[config.mk]
export PLATFORM = asap7
export DESIGN_NAME = uart_tx_arb
export DESIGN_NICKNAME = d
export VERILOG_FILES = /design/src/rtl/uart_tx_arb.sv
export SDC_FILE = /design/constraint.sdc
export NUM_CORES = 1
export LEC_CHECK = 0
export BUFFER_PORTS_ARGS = -buffer_cell BUFx3_ASAP7_75t_R
export CORE_UTILIZATION = 48
export CORNER = BC
export CTS_CLUSTER_SIZE = 30
export DETAILED_ROUTE_END_ITERATION = 7
export PLACE_DENSITY_LB_ADDON = 0.1
export SYNTH_ARGS = -nofsm -noshare
export SYNTH_HDL_FRONTEND = slang
export SYNTH_SLANG_ARGS = --single-unit
[constraint.sdc]
# times in ps, capacitances in fF
create_clock -name sys_clk -period 245 [get_ports sys_clk]
set_input_delay 73.5 -clock sys_clk [delete_from_list [all_inputs] [get_ports sys_clk]]
set_output_delay 73.5 -clock sys_clk [all_outputs]
set_load 1 [all_outputs]
[src/rtl/uart_tx_arb.sv]
// uart_tx_arb: round-robin arbiter that lets N_SRC first-word-fall-through byte
// sources share one uart_tx. Toward uart_tx it looks like a single read FIFO.
// Each grant can send a source-ID header byte first. The grant then carries up
// to BURST_LEN data bytes and waits for the last frame's tx_done before
// re-arbitrating.
module uart_tx_arb #(
  parameter int unsigned N_SRC     = 4,
  parameter int unsigned D_WIDTH   = 8,
  parameter int unsigned BURST_LEN = 16,
  parameter bit          HDR_EN    = 1'b1,
  parameter logic [3:0]  HDR_MARK  = 4'hA
) (
  input  logic                       sys_clk,
  input  logic                       sys_rst,
  input  logic [N_SRC-1:0]           src_empty,
  input  logic [N_SRC*D_WIDTH-1:0]   src_rd_data,
  output logic [N_SRC-1:0]           src_rd_en,
  output logic                       tx_empty,
  input  logic                       tx_rd_en,
  output logic [D_WIDTH-1:0]         tx_data,
  input  logic                       tx_done,
  output logic                       grant_vld,
  output logic [3:0]                 grant_id,
  output logic                       busy
);

  localparam int unsigned IDX_W = (N_SRC > 1) ? $clog2(N_SRC) : 1;

  typedef enum logic [1:0] {IDLE, HDR, DATA, WAIT_DONE} state_t;

  state_t             state_q, state_d;
  logic [IDX_W-1:0]   gid_q, gid_d;
  logic [IDX_W-1:0]   rr_ptr_q, rr_ptr_d;
  logic [7:0]         burst_cnt_q, burst_cnt_d;
  logic [D_WIDTH-1:0] tx_data_q, tx_data_d;

  logic [D_WIDTH-1:0] src_byte [N_SRC];
  logic [IDX_W-1:0]   pick, cand;
  logic               found;
  logic [7:0]         hdr_byte;

  // Split the flat source data bus into one byte per source.
  always_comb begin
    for (int unsigned i = 0; i < N_SRC; i++) begin
      src_byte[i] = src_rd_data[i*D_WIDTH +: D_WIDTH];
    end
  end

  // Round-robin search: first non-empty source after rr_ptr, wrapping.
  always_comb begin
    found = 1'b0;
    pick  = '0;
    cand  = '0;
    for (int unsigned k = 1; k <= N_SRC; k++) begin
      cand = IDX_W'((32'(rr_ptr_q) + k) % N_SRC);
      if (!found && !src_empty[cand]) begin
        found = 1'b1;
        pick  = cand;
      end
    end
  end

  assign hdr_byte = {HDR_MARK, grant_id};

  // Next-state logic and the virtual-FIFO handshake toward uart_tx.
  always_comb begin
    state_d     = state_q;
    gid_d       = gid_q;
    rr_ptr_d    = rr_ptr_q;
    burst_cnt_d = burst_cnt_q;
    tx_data_d   = tx_data_q;
    src_rd_en   = '0;
    tx_empty    = 1'b1;
    case (state_q)
      IDLE: begin
        if (found) begin
          gid_d       = pick;
          rr_ptr_d    = pick;
          burst_cnt_d = '0;
          if (HDR_EN) state_d = HDR;
          else        state_d = DATA;
        end
      end
      HDR: begin
        tx_empty = 1'b0;
        if (tx_rd_en) begin
          tx_data_d = D_WIDTH'(hdr_byte);
          state_d   = DATA;
        end
      end
      DATA: begin
        tx_empty = src_empty[gid_q];
        if (tx_rd_en && !src_empty[gid_q]) begin
          tx_data_d        = src_byte[gid_q];
          src_rd_en[gid_q] = 1'b1;
          burst_cnt_d      = burst_cnt_q + 8'd1;
          if (burst_cnt_d == 8'(BURST_LEN)) state_d = WAIT_DONE;
        end else if (src_empty[gid_q]) begin
          state_d = WAIT_DONE;
        end
      end
      WAIT_DONE: begin
        if (tx_done) state_d = IDLE;
      end
      default: state_d = IDLE;
    endcase
  end

  // State and datapath registers with synchronous reset.
  always_ff @(posedge sys_clk) begin
    if (sys_rst) begin
      state_q     <= IDLE;
      gid_q       <= '0;
      rr_ptr_q    <= IDX_W'(N_SRC - 1);
      burst_cnt_q <= '0;
      tx_data_q   <= '0;
    end else begin
      state_q     <= state_d;
      gid_q       <= gid_d;
      rr_ptr_q    <= rr_ptr_d;
      burst_cnt_q <= burst_cnt_d;
      tx_data_q   <= tx_data_d;
    end
  end

  assign tx_data   = tx_data_q;
  assign grant_id  = 4'(gid_q);
  assign grant_vld = (state_q != IDLE);
  assign busy      = (state_q != IDLE);

endmodule

### After elaboration in Yosys (flattened, before gate mapping)

Cells that the tools add are included.

| word-level totals | value |
|---|---|
| input port bits | 40 |
| output and inout port bits | 19 |
| flip-flop bits (word level) | 22 |
| logic and storage cells | 86 |

| cells by class | value |
|---|---|
| reductions and logical operators | 19 |
| $lt $le $gt $ge | 7 |
| mux-type cells | 39 |
| add/subtract/negate cells | 5 |
| bitwise gates (word level) | 1 |
| equality and inequality tests | 10 |

Operators by type and width:

| kind | count |
|---|---|
| 8-bit 2-to-1 mux | 6 |
| 8-bit case mux with 2 select lines | 2 |
| 2-bit 2-to-1 mux | 10 |
| 8-bit binary-select mux with 2-bit select | 1 |
| 2-bit by 3-bit < comparator with 1-bit output (second input constant) | 5 |
| 1-bit binary-select mux with 2-bit select | 5 |
| 1-bit 2-to-1 mux | 10 |
| 8-bit by 1-bit adder with 8-bit output (second input constant) | 1 |
| 8-bit by 5-bit == test with 1-bit output (second input constant) | 1 |
| 4-bit 2-to-1 mux | 2 |
| 2-bit inequality test (second input constant) | 4 |
| 2-bit case mux with 4 select lines | 1 |
| 1-bit zero test | 6 |
| 3-bit inequality test (second input constant) | 2 |
| 3-bit AND reduction | 2 |
| 2-bit nonzero test | 3 |
| 1-bit logical AND | 5 |
| 5-bit AND reduction | 1 |
| 2-bit by 1-bit adder with 2-bit output (second input constant) | 2 |
| 2-bit adder (second input constant) | 2 |
| 2-bit == test (second input constant) | 2 |
| 3-bit greater-or-equal comparator (second input constant) | 1 |
| 2-bit NOT with 3-bit output | 1 |
| 1-bit demux with 2-bit select | 1 |
| other kinds (5) | 5 |

### Logic depth before layout (Yosys ltp)

Gate-level depths: netlist (run 1).

| logic depth | value |
|---|---|
| depth in word-level cells | 14 |
| mapped depth | 8 |
| depth with buffers taken out | 5 |

### Least setup slack after synthesis (run 1)

Ideal clock, no wire load.

| path | value |
|---|---|
| path type | input port to output port |
| from | input port src_empty[3] |
| to | output port src_rd_en[3] |
| stages | 6 |
| setup slack | -4.3 ps |
| arrival | 175.8 ps |
| path buffers | 2 |
| data required time | 171.5 ps |
| cell sequence | BUFx2 > AO211x2 > AO211x2 > BUFx6f > OR3x1 > INVx1 |

| on the way | value |
|---|---|
| longest elaborated chain between the ends | 6 |

RTL lines:

| item | RTL line | text |
|---|---|---|
| start: declaration | 15 | `input logic [N_SRC-1:0] src_empty,` |
| 1-bit binary-select mux with 2-bit select | 93 | `if (tx_rd_en && !src_empty[gid_q]) begin` |
| 1-bit 2-to-1 mux (implied by the code) | 93 |  |
| 1-bit zero test | 93 |  |
| 1-bit logical AND | 93 |  |
| 4-bit 2-to-1 mux | 93 |  |
| 4-bit 2-to-1 mux | 74 | `case (state_q)` |
| end: declaration | 17 | `output logic [N_SRC-1:0] src_rd_en,` |

Every way passes these cells. The select of a mux whose other input is x is not followed.

### Worst setup path in the final report (run 1)

| path | value |
|---|---|
| from | register gid_q[1] |
| to | output port src_rd_en[2] |

| on the way | value |
|---|---|
| longest elaborated chain between the ends | 6 |
| elaborated cells on any way between the ends | 11 |
| classes of those cells | 2 x order compare; 6 x mux; 3 x reduce/logical |

RTL lines:

| item | RTL line | text |
|---|---|---|
| start: declaration | 32 | `logic [IDX_W-1:0] gid_q, gid_d;` |
| start signal: assignment | 119 | `gid_q <= gid_d;` |
| 2-bit by 3-bit < comparator with 1-bit output (implied by the code), or another cell as far along | 95 | `src_rd_en[gid_q] = 1'b1;` |
| 1-bit logical AND (implied by the code) or 1-bit 2-to-1 mux (tied branches) | 95, 93 |  |
| 1-bit 2-to-1 mux (implied by the code) or 1-bit zero test (tied branches) | 95, 93 |  |
| 1-bit demux with 2-bit select or 1-bit logical AND (tied branches) | 95, 93 |  |
| 4-bit 2-to-1 mux (*) | 93 |  |
| 4-bit 2-to-1 mux (*) | 74 |  |

Mark *: on every way between the ends. The rest lies on a longest branch, timed or not. The select of a mux whose other input is x is not followed.

==> results_dict.tcl, run 1 <==
set metrics [dict create \
    status "finished with violations" \
    violations "setup timing" \
    avgRoutedWirePerCell_um 1.55 \
    slew_violations 0 \
    yosys.area_share.simple_pct 25.0 \
    path_clk_slew_ps 31 \
    power.share.clock_pct 16.4 \
    grt_max_degree 33 \
    antenna_left 0 \
    grt_first_pass_wirelength_um 858 \
    r2r_start "gid_q[1]" \
    critPathKind "register to output port" \
    antenna-diode-count 0 \
    ys_seq_area_share_pct 25.7 \
    synth-xor-area-share_pct 0 \
    vias 2088 \
    dp_cells 327 \
    seqPwrFrac_pct 39.5 \
    skew_ps 3.72 \
    die_area_um2 85.0 \
    synth-seq-cells 22 \
    worst_r2r_endpoint "burst_cnt_q[7]" \
    ys_warn_count 1 \
    worstPathArrival_ps 192 \
    grt-ovfl-total 0 \
    clock.fmax_mhz 3760 \
    synth.avg_cell_area_um2 0.112 \
    synth_cells 224 \
    clock-sinks 22 \
    critPathLaunch "gid_q[1]" \
    p_leak_nw 20.3 \
    clkLatencyLatePin_ps 37 \
    gp_congestion 0.513 \
    hp-class "register to register" \
    fillers 322 \
    vdd_ir_drop_max_v 0.00352 \
    drive_above_1_share_pct 47.0 \
    register_area_um2 6.44 \
    wirelength_m2_um 208 \
    syn2layout_area_growth_pct 27.6 \
    synth-compound-area-share_pct 34.7 \
    dp_hpwl_um 405 \
    period_share_pct 109 \
    synth_ff_type "DFFHQNx1" \
    die_w_um 9.22 \
    finalSetupViolations 5 \
    drtPass1Iterations 3 \
    drc 0 \
    end_kind "output port" \
    synth_area_um2 25.0 \
    period_needed_ps 266 \
    p_sw_share_pct 34.4 \
    cts_buffer_depth 2 \
    hold_viol_final 0 \
    cp_max_fo 4 \
    nets 326 \
    synth_comb_area_leader "compound AO/OA/AOI/OAI gates" \
    boundaryPins 59 \
    cts.htree.levels 1 \
    synthAdderAreaFrac_pct 0 \
    start_util_pct 49.6 \
    ctsRootBufferMaster "BUFx2" \
    endpoint "src_rd_en[2]" \
    avgViaCountPerCell 6.20 \
    comb_power_share_pct 44.1 \
    initialDrtViolationCount 32 \
    p_sw_mw 0.139 \
    finalWirelength_um 523 \
    multi_input_area_um2 15.0 \
    rows 26 \
    port_buffers 56 \
    cts_tree "done" \
    wl_m3_um 225 \
    cp.required_ps 172 \
    place_ws_ps -25.1 \
    core_um2 50.4 \
    synth.distinct_cells 34 \
    worstMarginPinSlew_ps 74.1 \
    internal_power_mw 0.264 \
    wl_m4_um 57 \
    rsz0062_at_grt "yes" \
    maxSlewHeadroom_pct 76.8 \
    grt_use_total_pct 7.70 \
    drv_cap 0 \
    final_cells 337 \
    crit_path_start_kind "register" \
    ys_async_sr_fraction_pct 0 \
    ff2ff_path_depth 7 \
    power_density_mw_per_mm2 12600 \
    total_power_mw 0.403 \
    die_h_um 9.22 \
    r2r_setup_slack_ps 32 \
    fin_ws_ps -20.9 \
    grt_pass1_vias 2029 \
    cts-buffers-inserted 3 \
]
[cell type report]
cell class                 count  share of cell area [%]
multi-input combinational    141                    47.1
timing repair buffer          76                    21.0
sequential                    22                    20.2
inverter                      40                    5.71
tap                           52                    4.75
clock buffer                   3                   0.686
tie                            2                   0.274
clock inverter                 1                   0.229
[repair_timing]
item,4_1_cts,5_1_grt
hold buffers,0,0
setup buffers,6,0
endpoints found under the setup margin,5,5
pin swaps,6,3
resized for setup,4,2
cloned,0,0
[metal layers]
metal  up-vias  GRT usage (%)  part of all wire (%)
M5           0           2.98                   6.1
M4          33           3.80                    11
M3         114           14.4                    43
M6           0              0                     0
M2        1055           16.5                    40
M1         886              -                     -
M7           -              0                     0
[cells in the final DEF, fill, tap and decap left out, drive strengths merged, types with 2 or more instances in the layout]
cell type   n
AOI21       8
OR3        11
OA21        8
OR2         7
AO211       3
OAI21       3
OR4         2
DFFHQN     22
AO221       2
AO21       19
AND3        9
AOI211      4
NAND2      19
INV        41
AND4        6
AND2        7
BUF        79
TIELO       2
OA211      21
NOR2        5
[state kept, by name (all words and copies together), names as in the netlist]
signal       cells
rr_ptr_q         2
tx_data          8
burst_cnt_q      8
gid_q            2
state_q          2
[worst max-delay path, stage by stage (launching register included)]
cell,delay (ps)
DFFHQNx2,57
AND2x4,21
AO211x2,20
AOI211x1,23
AND3x1,22
BUFx3,13
[cells in the mapped netlist, types with 2 or more instances]
cell type | instances | area (µm²)
OA21x2 | 8 | 0.816
OR4x1 | 2 | 0.204
OAI21x1 | 3 | 0.350
OR3x1 | 11 | 0.962
AO221x1 | 2 | 0.292
NAND2x1 | 18 | 1.57
BUFx6f | 2 | 0.292
AND3x1 | 9 | 0.787
AO211x2 | 3 | 0.700
INVx1 | 38 | 1.66
AOI211x1 | 4 | 0.700
OR2x2 | 7 | 0.612
DFFHQNx1 | 22 | 6.42
AND4x1 | 6 | 0.612
NOR2x1 | 4 | 0.350
OA211x2 | 21 | 2.45
AO21x1 | 19 | 1.66
AOI21x1 | 8 | 0.933
AND2x2 | 7 | 0.612
BUFx3 | 2 | 0.175
BUFx2 | 15 | 1.09
[how the worst min path moves through the flow]
| stage | from | end | slack (ps) | cells past startpoint |
|---|---|---|---|---|
| 3_5_place_dp | tx_data[1] | tx_data[1] | 41 | 1 |
| 6_report | tx_data[1] | tx_data[1] | 43 | 1 |
| 3_3_place_gp | tx_data[1] | tx_data[1] | 41 | 1 |
| 4_1_cts | tx_data[1] | tx_data[1] | 43 | 1 |
| 5_1_grt | tx_data[1] | tx_data[1] | 45 | 1 |
| 2_1_floorplan | tx_data[1] | tx_data[1] | 39 | 1 |
[power by group through the flow]
stage | Combinational, mW | Sequential [mW] | Clock, mW
after floorplan | 0.131 | 0.161 | 0
after global placement | 0.168 | 0.164 | 0
after detailed placement | 0.168 | 0.164 | 0
after CTS | 0.177 | 0.159 | 0.0665
after global routing | 0.186 | 0.160 | 0.0693
final | 0.178 | 0.159 | 0.0661
[per-stage QoR]
stage	hold slack, ps	TNS (ps)	util [%]	area (µm²)
after floorplan	39.1	0	-	25.1
after global placement	40.6	-81.7	61.2	30.9
after detailed placement	40.6	-86.7	61.2	30.9
after CTS	42.8	-84.6	63.1	31.8
after global routing	44.9	-112	63.3	31.9
final	42.5	-90.6	63.3	31.9
[cell families (layout without fill, tap and decap cells)]
logic type      Yosys count  in the layout
compound gates           73             73
simple gates             68             68
buf+inv                  60            120
flops                    22             22
other cells               1              2
Note: power is estimated with default switching activity, not from simulation.
==> run 2: changes to the inputs <==
--- a/config.mk
+++ b/config.mk
@@ -6,10 +6,12 @@
 export NUM_CORES = 1
 export LEC_CHECK = 0
 export BUFFER_PORTS_ARGS = -buffer_cell BUFx3_ASAP7_75t_R
-export CORE_UTILIZATION = 48
+export CORE_UTILIZATION = 49
 export CORNER = BC
+export CTS_BUF_LIST = BUFx8_ASAP7_75t_R
 export CTS_CLUSTER_SIZE = 30
 export DETAILED_ROUTE_END_ITERATION = 7
+export GPL_ROUTABILITY_DRIVEN = 1
 export PLACE_DENSITY_LB_ADDON = 0.1
 export SYNTH_ARGS = -nofsm -noshare
 export SYNTH_HDL_FRONTEND = slang
==> run 2 against run 1 <==
- the flow still finishes with violations (setup timing)
- critical endpoint unchanged
- largest cell class unchanged
- clock skew down 2.6 ps
- via count up 2.2%
- first-iteration DRC count up 41%
- register-to-register slack worse by 3 ps
- non-clock buffer count down 1
- power up 13%
==> results_dict.tcl, run 2 (synthesis results as in run 1) <==
set metrics [dict create \
    status "finished with violations" \
    violations "setup timing" \
    clkLatencyLatePin_ps 34 \
    finalSetupViolations 5 \
    end_kind "output port" \
    finalWirelength_um 527 \
    fillers 299 \
    placed_cell_area_um2 30.9 \
    syn2layout_area_growth_pct 28.9 \
    nets 325 \
    drc 0 \
    vdd_ir_drop_max_v 0.00379 \
    path_cells "AND2x4 -> AO211x2 -> AOI211x1 -> AND3x1 -> BUFx3" \
    initialDrtViolationCount 45 \
    rows 26 \
    power.share.clock_pct 26.3 \
    rsz0062_at_grt "yes" \
    worstPathArrival_ps 186 \
    cp.required_ps 172 \
    cts-buffers-inserted 3 \
    slew_violations 0 \
    cts_tree "done" \
    min-delay-start "tx_data[5]" \
    die_w_um 9.14 \
    fin_ws_ps -14.9 \
    clock-sinks 22 \
    clock.fmax_mhz 3850 \
    antenna_left 0 \
    r2r_setup_slack_ps 29 \
    period_needed_ps 260 \
    seqPwrFrac_pct 35.3 \
    ff2ff_path_depth 8 \
    antenna-diode-count 0 \
    maxSlewHeadroom_pct 77.7 \
    total_power_mw 0.456 \
    avgRoutedWirePerCell_um 1.57 \
    avgViaCountPerCell 6.35 \
    die_h_um 9.14 \
    p_leak_nw 20.7 \
    path_clk_slew_ps 13 \
    p_sw_share_pct 30.2 \
    hp-class "register to register" \
    grt_use_total_pct 7.71 \
    vias 2133 \
    drive_above_1_share_pct 46.8 \
    skew_ps 1.16 \
    gp_congestion 0.522 \
    cp_max_fo 4 \
    final_cell_area_um2 32.2 \
    power_density_mw_per_mm2 14100 \
    mostFrequentLayoutCell "BUFx3" \
    port_buffers 56 \
    r2r_start "gid_q[1]" \
    critPathKind "register to output port" \
    wirelength_m2_um 194 \
    multi_input_area_um2 15.0 \
    ctsRootBufferMaster "BUFx8" \
    slowest_delay_ps 53 \
    final_util_pct 64.9 \
    wl_m4_um 57 \
    hold_depth 1 \
    highest_layer "M5" \
    register_area_um2 6.44 \
    crit_path_start_kind "register" \
    core_um2 49.7 \
    drtPass1Iterations 4 \
    boundaryPins 59 \
    wl_m3_um 248 \
    holdWs_ps 40.8 \
    drv_cap 0 \
    grt-ovfl-total 0 \
    comb_power_share_pct 38.4 \
    worstMarginPinSlew_ps 71.2 \
    worst_r2r_endpoint "burst_cnt_q[7]" \
    grt_first_pass_wirelength_um 870 \
    p_sw_mw 0.137 \
    start_util_pct 50.4 \
    grt_pass1_vias 2070 \
    period_share_pct 106 \
    cts_buffer_depth 2 \
    hold_path_end "tx_data[5]" \
    cts.htree.levels 1 \
    grt_max_degree 33 \
    final_cell_mix "BUFx3, INVx1, OA211x2, DFFHQNx1, AO21x1" \
    slowest_stage "DFFHQNx2" \
    internal_power_mw 0.318 \
    hold_viol_final 0 \
    dp_hpwl_um 413 \
    die_area_um2 83.6 \
]
## run 2: final cells by class
class,instances,share of cell area (%)
tap,52,4.71
tie,2,0.271
inverter,40,5.66
timing repair buffer,75,20.5
multi-input combinational,141,46.7
sequential,22,20.0
clock buffer,4,2.17
## run 2: worst max-delay path by stage
stage                             from           end  slack, ps  cells past startpoint
after floorplan           src_empty[3]  src_rd_en[3]          2                      6
after detailed placement  src_empty[0]  src_rd_en[2]        -12                      6
after global placement    src_empty[0]  src_rd_en[2]        -12                      6
final                         gid_q[1]  src_rd_en[2]        -15                      5
after global routing          gid_q[1]  src_rd_en[2]        -19                      5
after CTS                     gid_q[1]  src_rd_en[2]        -14                      5
## run 2: worst max-delay path, delay by kind of cell, from the launching register on
family                 cells  cell delay (ps)
DFF                        1               53
buffers and inverters      1               13
AOI/OAI and AO/OA          2               41
and+or+nand+nor            2               43
## run 2: what timing repair did
item | CTS | global route
setup buffers | 3 | 2
pin swaps | 5 | 1
hold buffers | 0 | 0
endpoints found under the setup margin | 5 | 5
gates resized for setup | 6 | 1
## run 2: layer usage
| layer | track usage [%] | vias to the layer above |
|---|---|---|
| M4 | 3.11 | 42 |
| M5 | 2.80 | 0 |
| M1 | - | 884 |
| M7 | 0 | - |
| M2 | 16.3 | 1070 |
| M3 | 15.3 | 137 |
| M6 | 0 | 0 |
## run 2: stage by stage
step	cells	worst slack, ps	setup TNS, ps
after floorplan	225	1.67	0
after global placement	327	-11.9	-43.8
after detailed placement	327	-12.5	-46.6
after CTS	334	-13.8	-56.1
after global routing	336	-19.4	-82.1
final	336	-14.9	-60.1
## run 2: power groups by stage
| stage | clock network [mW] | logic [mW] | registers (mW) |
|---|---|---|---|
| 3_3_place_gp | 0 | 0.168 | 0.164 |
| 3_5_place_dp | 0 | 0.168 | 0.164 |
| 2_1_floorplan | 0 | 0.131 | 0.161 |
| 4_1_cts | 0.120 | 0.173 | 0.161 |
| 6_report | 0.120 | 0.175 | 0.161 |
| 5_1_grt | 0.124 | 0.183 | 0.161 |
==> run 3: changes to the inputs <==
--- a/config.mk
+++ b/config.mk
@@ -13,6 +13,7 @@
 export DETAILED_ROUTE_END_ITERATION = 7
 export GPL_ROUTABILITY_DRIVEN = 1
 export PLACE_DENSITY_LB_ADDON = 0.1
+export SETUP_SLACK_MARGIN = 40.0
 export SYNTH_ARGS = -nofsm -noshare
 export SYNTH_HDL_FRONTEND = slang
 export SYNTH_SLANG_ARGS = --single-unit
==> run 3 against run 2 <==
- the run still ends with setup timing unresolved
- combinational power about the same
- routed wire length rose by 2.5%
- die area unchanged
- sequential share of layout area fell by 0.054 points
- maximum frequency rose by 0.22%
- setup slack improved by 0.57 ps
- register-to-register slack gained 22 ps
- critical path type unchanged
- global-route usage up 0.33 points
==> results_dict.tcl, run 3 (synthesis results as in run 1) <==
set metrics [dict create \
    ctsRootBufferMaster "BUFx8" \
    cts-buffers-inserted 3 \
    rows 26 \
    m4_usage_pct 3.30 \
    initialDrtViolationCount 73 \
    cts_hold_buf 0 \
    critPathKind "register to output port" \
    wirelength_m2_um 203 \
    die_w_um 9.14 \
    p_sw_mw 0.139 \
    die_h_um 9.14 \
    final_cell_mix "BUFx3, INVx1, OA211x2, DFFHQNx1, AO21x1" \
    crit_path_start_kind "register" \
    grt_use_total_pct 8.04 \
    drc 0 \
    status "finished with violations" \
    period_share_pct 106 \
    vdd_ir_drop_max_v 0.00384 \
    p_sw_share_pct 30.3 \
    finalSetupViolations 5 \
    min-delay-start "tx_data[7]" \
    grt_max_degree 33 \
    place_ws_ps -4.58 \
    cts_buffer_depth 2 \
    maxSlewHeadroom_pct 76.9 \
    placed_cell_area_um2 30.9 \
    boundaryPins 59 \
    skew_ps 2.36 \
    worstMarginPinSlew_ps 73.8 \
    p_leak_nw 20.8 \
    hp-class "register to register" \
    grt_busiest_layer "M2" \
    gp_congestion 0.522 \
    grt-ovfl-total 0 \
    power_density_mw_per_mm2 14200 \
    violations "setup timing" \
    internal_power_mw 0.320 \
    ff2ff_path_depth 7 \
    port_buffers 56 \
    wl_m3_um 262 \
    comb_power_share_pct 38.8 \
    grt_use_m3_pct 15.8 \
    r2r_start "gid_q[1]" \
    mostFrequentLayoutCell "BUFx3" \
    vias 2146 \
    grt_first_pass_wirelength_um 891 \
    die_area_um2 83.6 \
    avgRoutedWirePerCell_um 1.62 \
    holdWs_ps 40.8 \
    power.share.clock_pct 26.2 \
    antenna-diode-count 0 \
    use_m2_pct 17.3 \
    path_clk_slew_ps 14 \
    end_kind "output port" \
    worstPathArrival_ps 186 \
    total_power_mw 0.459 \
    cts.htree.levels 1 \
    syn2layout_area_growth_pct 29.2 \
    seqPwrFrac_pct 35.0 \
    drtPass1Iterations 4 \
    slew_violations 0 \
    clock-sinks 22 \
    dp_hpwl_um 420 \
    finalWirelength_um 540 \
    hold_viol_final 0 \
    clock.fmax_mhz 3860 \
    core_um2 49.7 \
    rsz0062_at_grt "yes" \
    wl_m4_um 47 \
    clkLatencyLatePin_ps 36 \
    avgViaCountPerCell 6.43 \
    fin_ws_ps -14.4 \
    antenna_left 0 \
    cts_tree "done" \
    hold_depth 1 \
    final_cell_area_um2 32.3 \
    cp.required_ps 172 \
    drive_above_1_share_pct 46.8 \
    grt_pass1_vias 2037 \
    period_needed_ps 259 \
    nets 323 \
    start_util_pct 50.4 \
    r2r_setup_slack_ps 52 \
    worst_r2r_endpoint "state_q[0]" \
    hold_path_end "tx_data[7]" \
    drv_cap 0 \
    cp_max_fo 4 \
]
-- run 3: timing repair --
item | 4_1_cts | 5_1_grt
setup endpoints to repair | 7 | 8
pin swaps | 5 | 2
gates resized for setup | 2 | 8
setup buffers | 4 | 0
-- run 3: worst max path at each step --
stage,slack (ps),to,depth (start not counted),startpoint
2_1_floorplan,6,src_rd_en[3],6,src_empty[1]
3_3_place_gp,-4,src_rd_en[3],7,src_empty[1]
3_5_place_dp,-5,src_rd_en[0],6,src_empty[0]
4_1_cts,-14,src_rd_en[3],6,gid_q[1]
5_1_grt,-16,src_rd_en[0],5,gid_q[1]
6_report,-14,src_rd_en[3],6,gid_q[1]
-- run 3: critical path, stage by stage (launching register included) --
cell	delay, ps
DFFHQNx2	53
AND2x4	20
AO211x2	20
AO211x2	19
OR3x1	19
INVx1	7
BUFx3	12
-- run 3: routing by layer --
metal / vias to the layer above / part of all wire, %
M1: 880 / -
M3: 130 / 49
M6: 0 / 0
M2: 1094 / 38
M5: 0 / 5.0
M4: 42 / 8.7
M7: - / 0
-- run 3: power by group through the flow --
stage	Clock (mW)	Combinational, mW	Sequential (mW)
CTS	0.122	0.174	0.161
detailed placement	0	0.169	0.164
finish	0.120	0.178	0.161
global route	0.124	0.186	0.161
floorplan	0	0.136	0.161
global placement	0	0.168	0.164
-- run 3: layout make-up --
type                    count  area (µm²)
well taps                  52        1.52
fillers                   280        17.4
tie cells                   2      0.0875
repair buffers             73        6.68
inverters                  40        1.85
flip-flops and latches     22        6.44
multi-input cells         141        15.0
clock buffers               4       0.700
-- run 3: through the flow --
| stage | util [%] | cells | TNS, ps |
|---|---|---|---|
| floorplan | - | 225 | 0 |
| global placement | 62.3 | 326 | -13.6 |
| detailed placement | 62.3 | 326 | -16.5 |
| CTS | 64.4 | 334 | -53.6 |
| global route | 65.1 | 334 | -70.3 |
| finish | 65.1 | 334 | -60.5 |
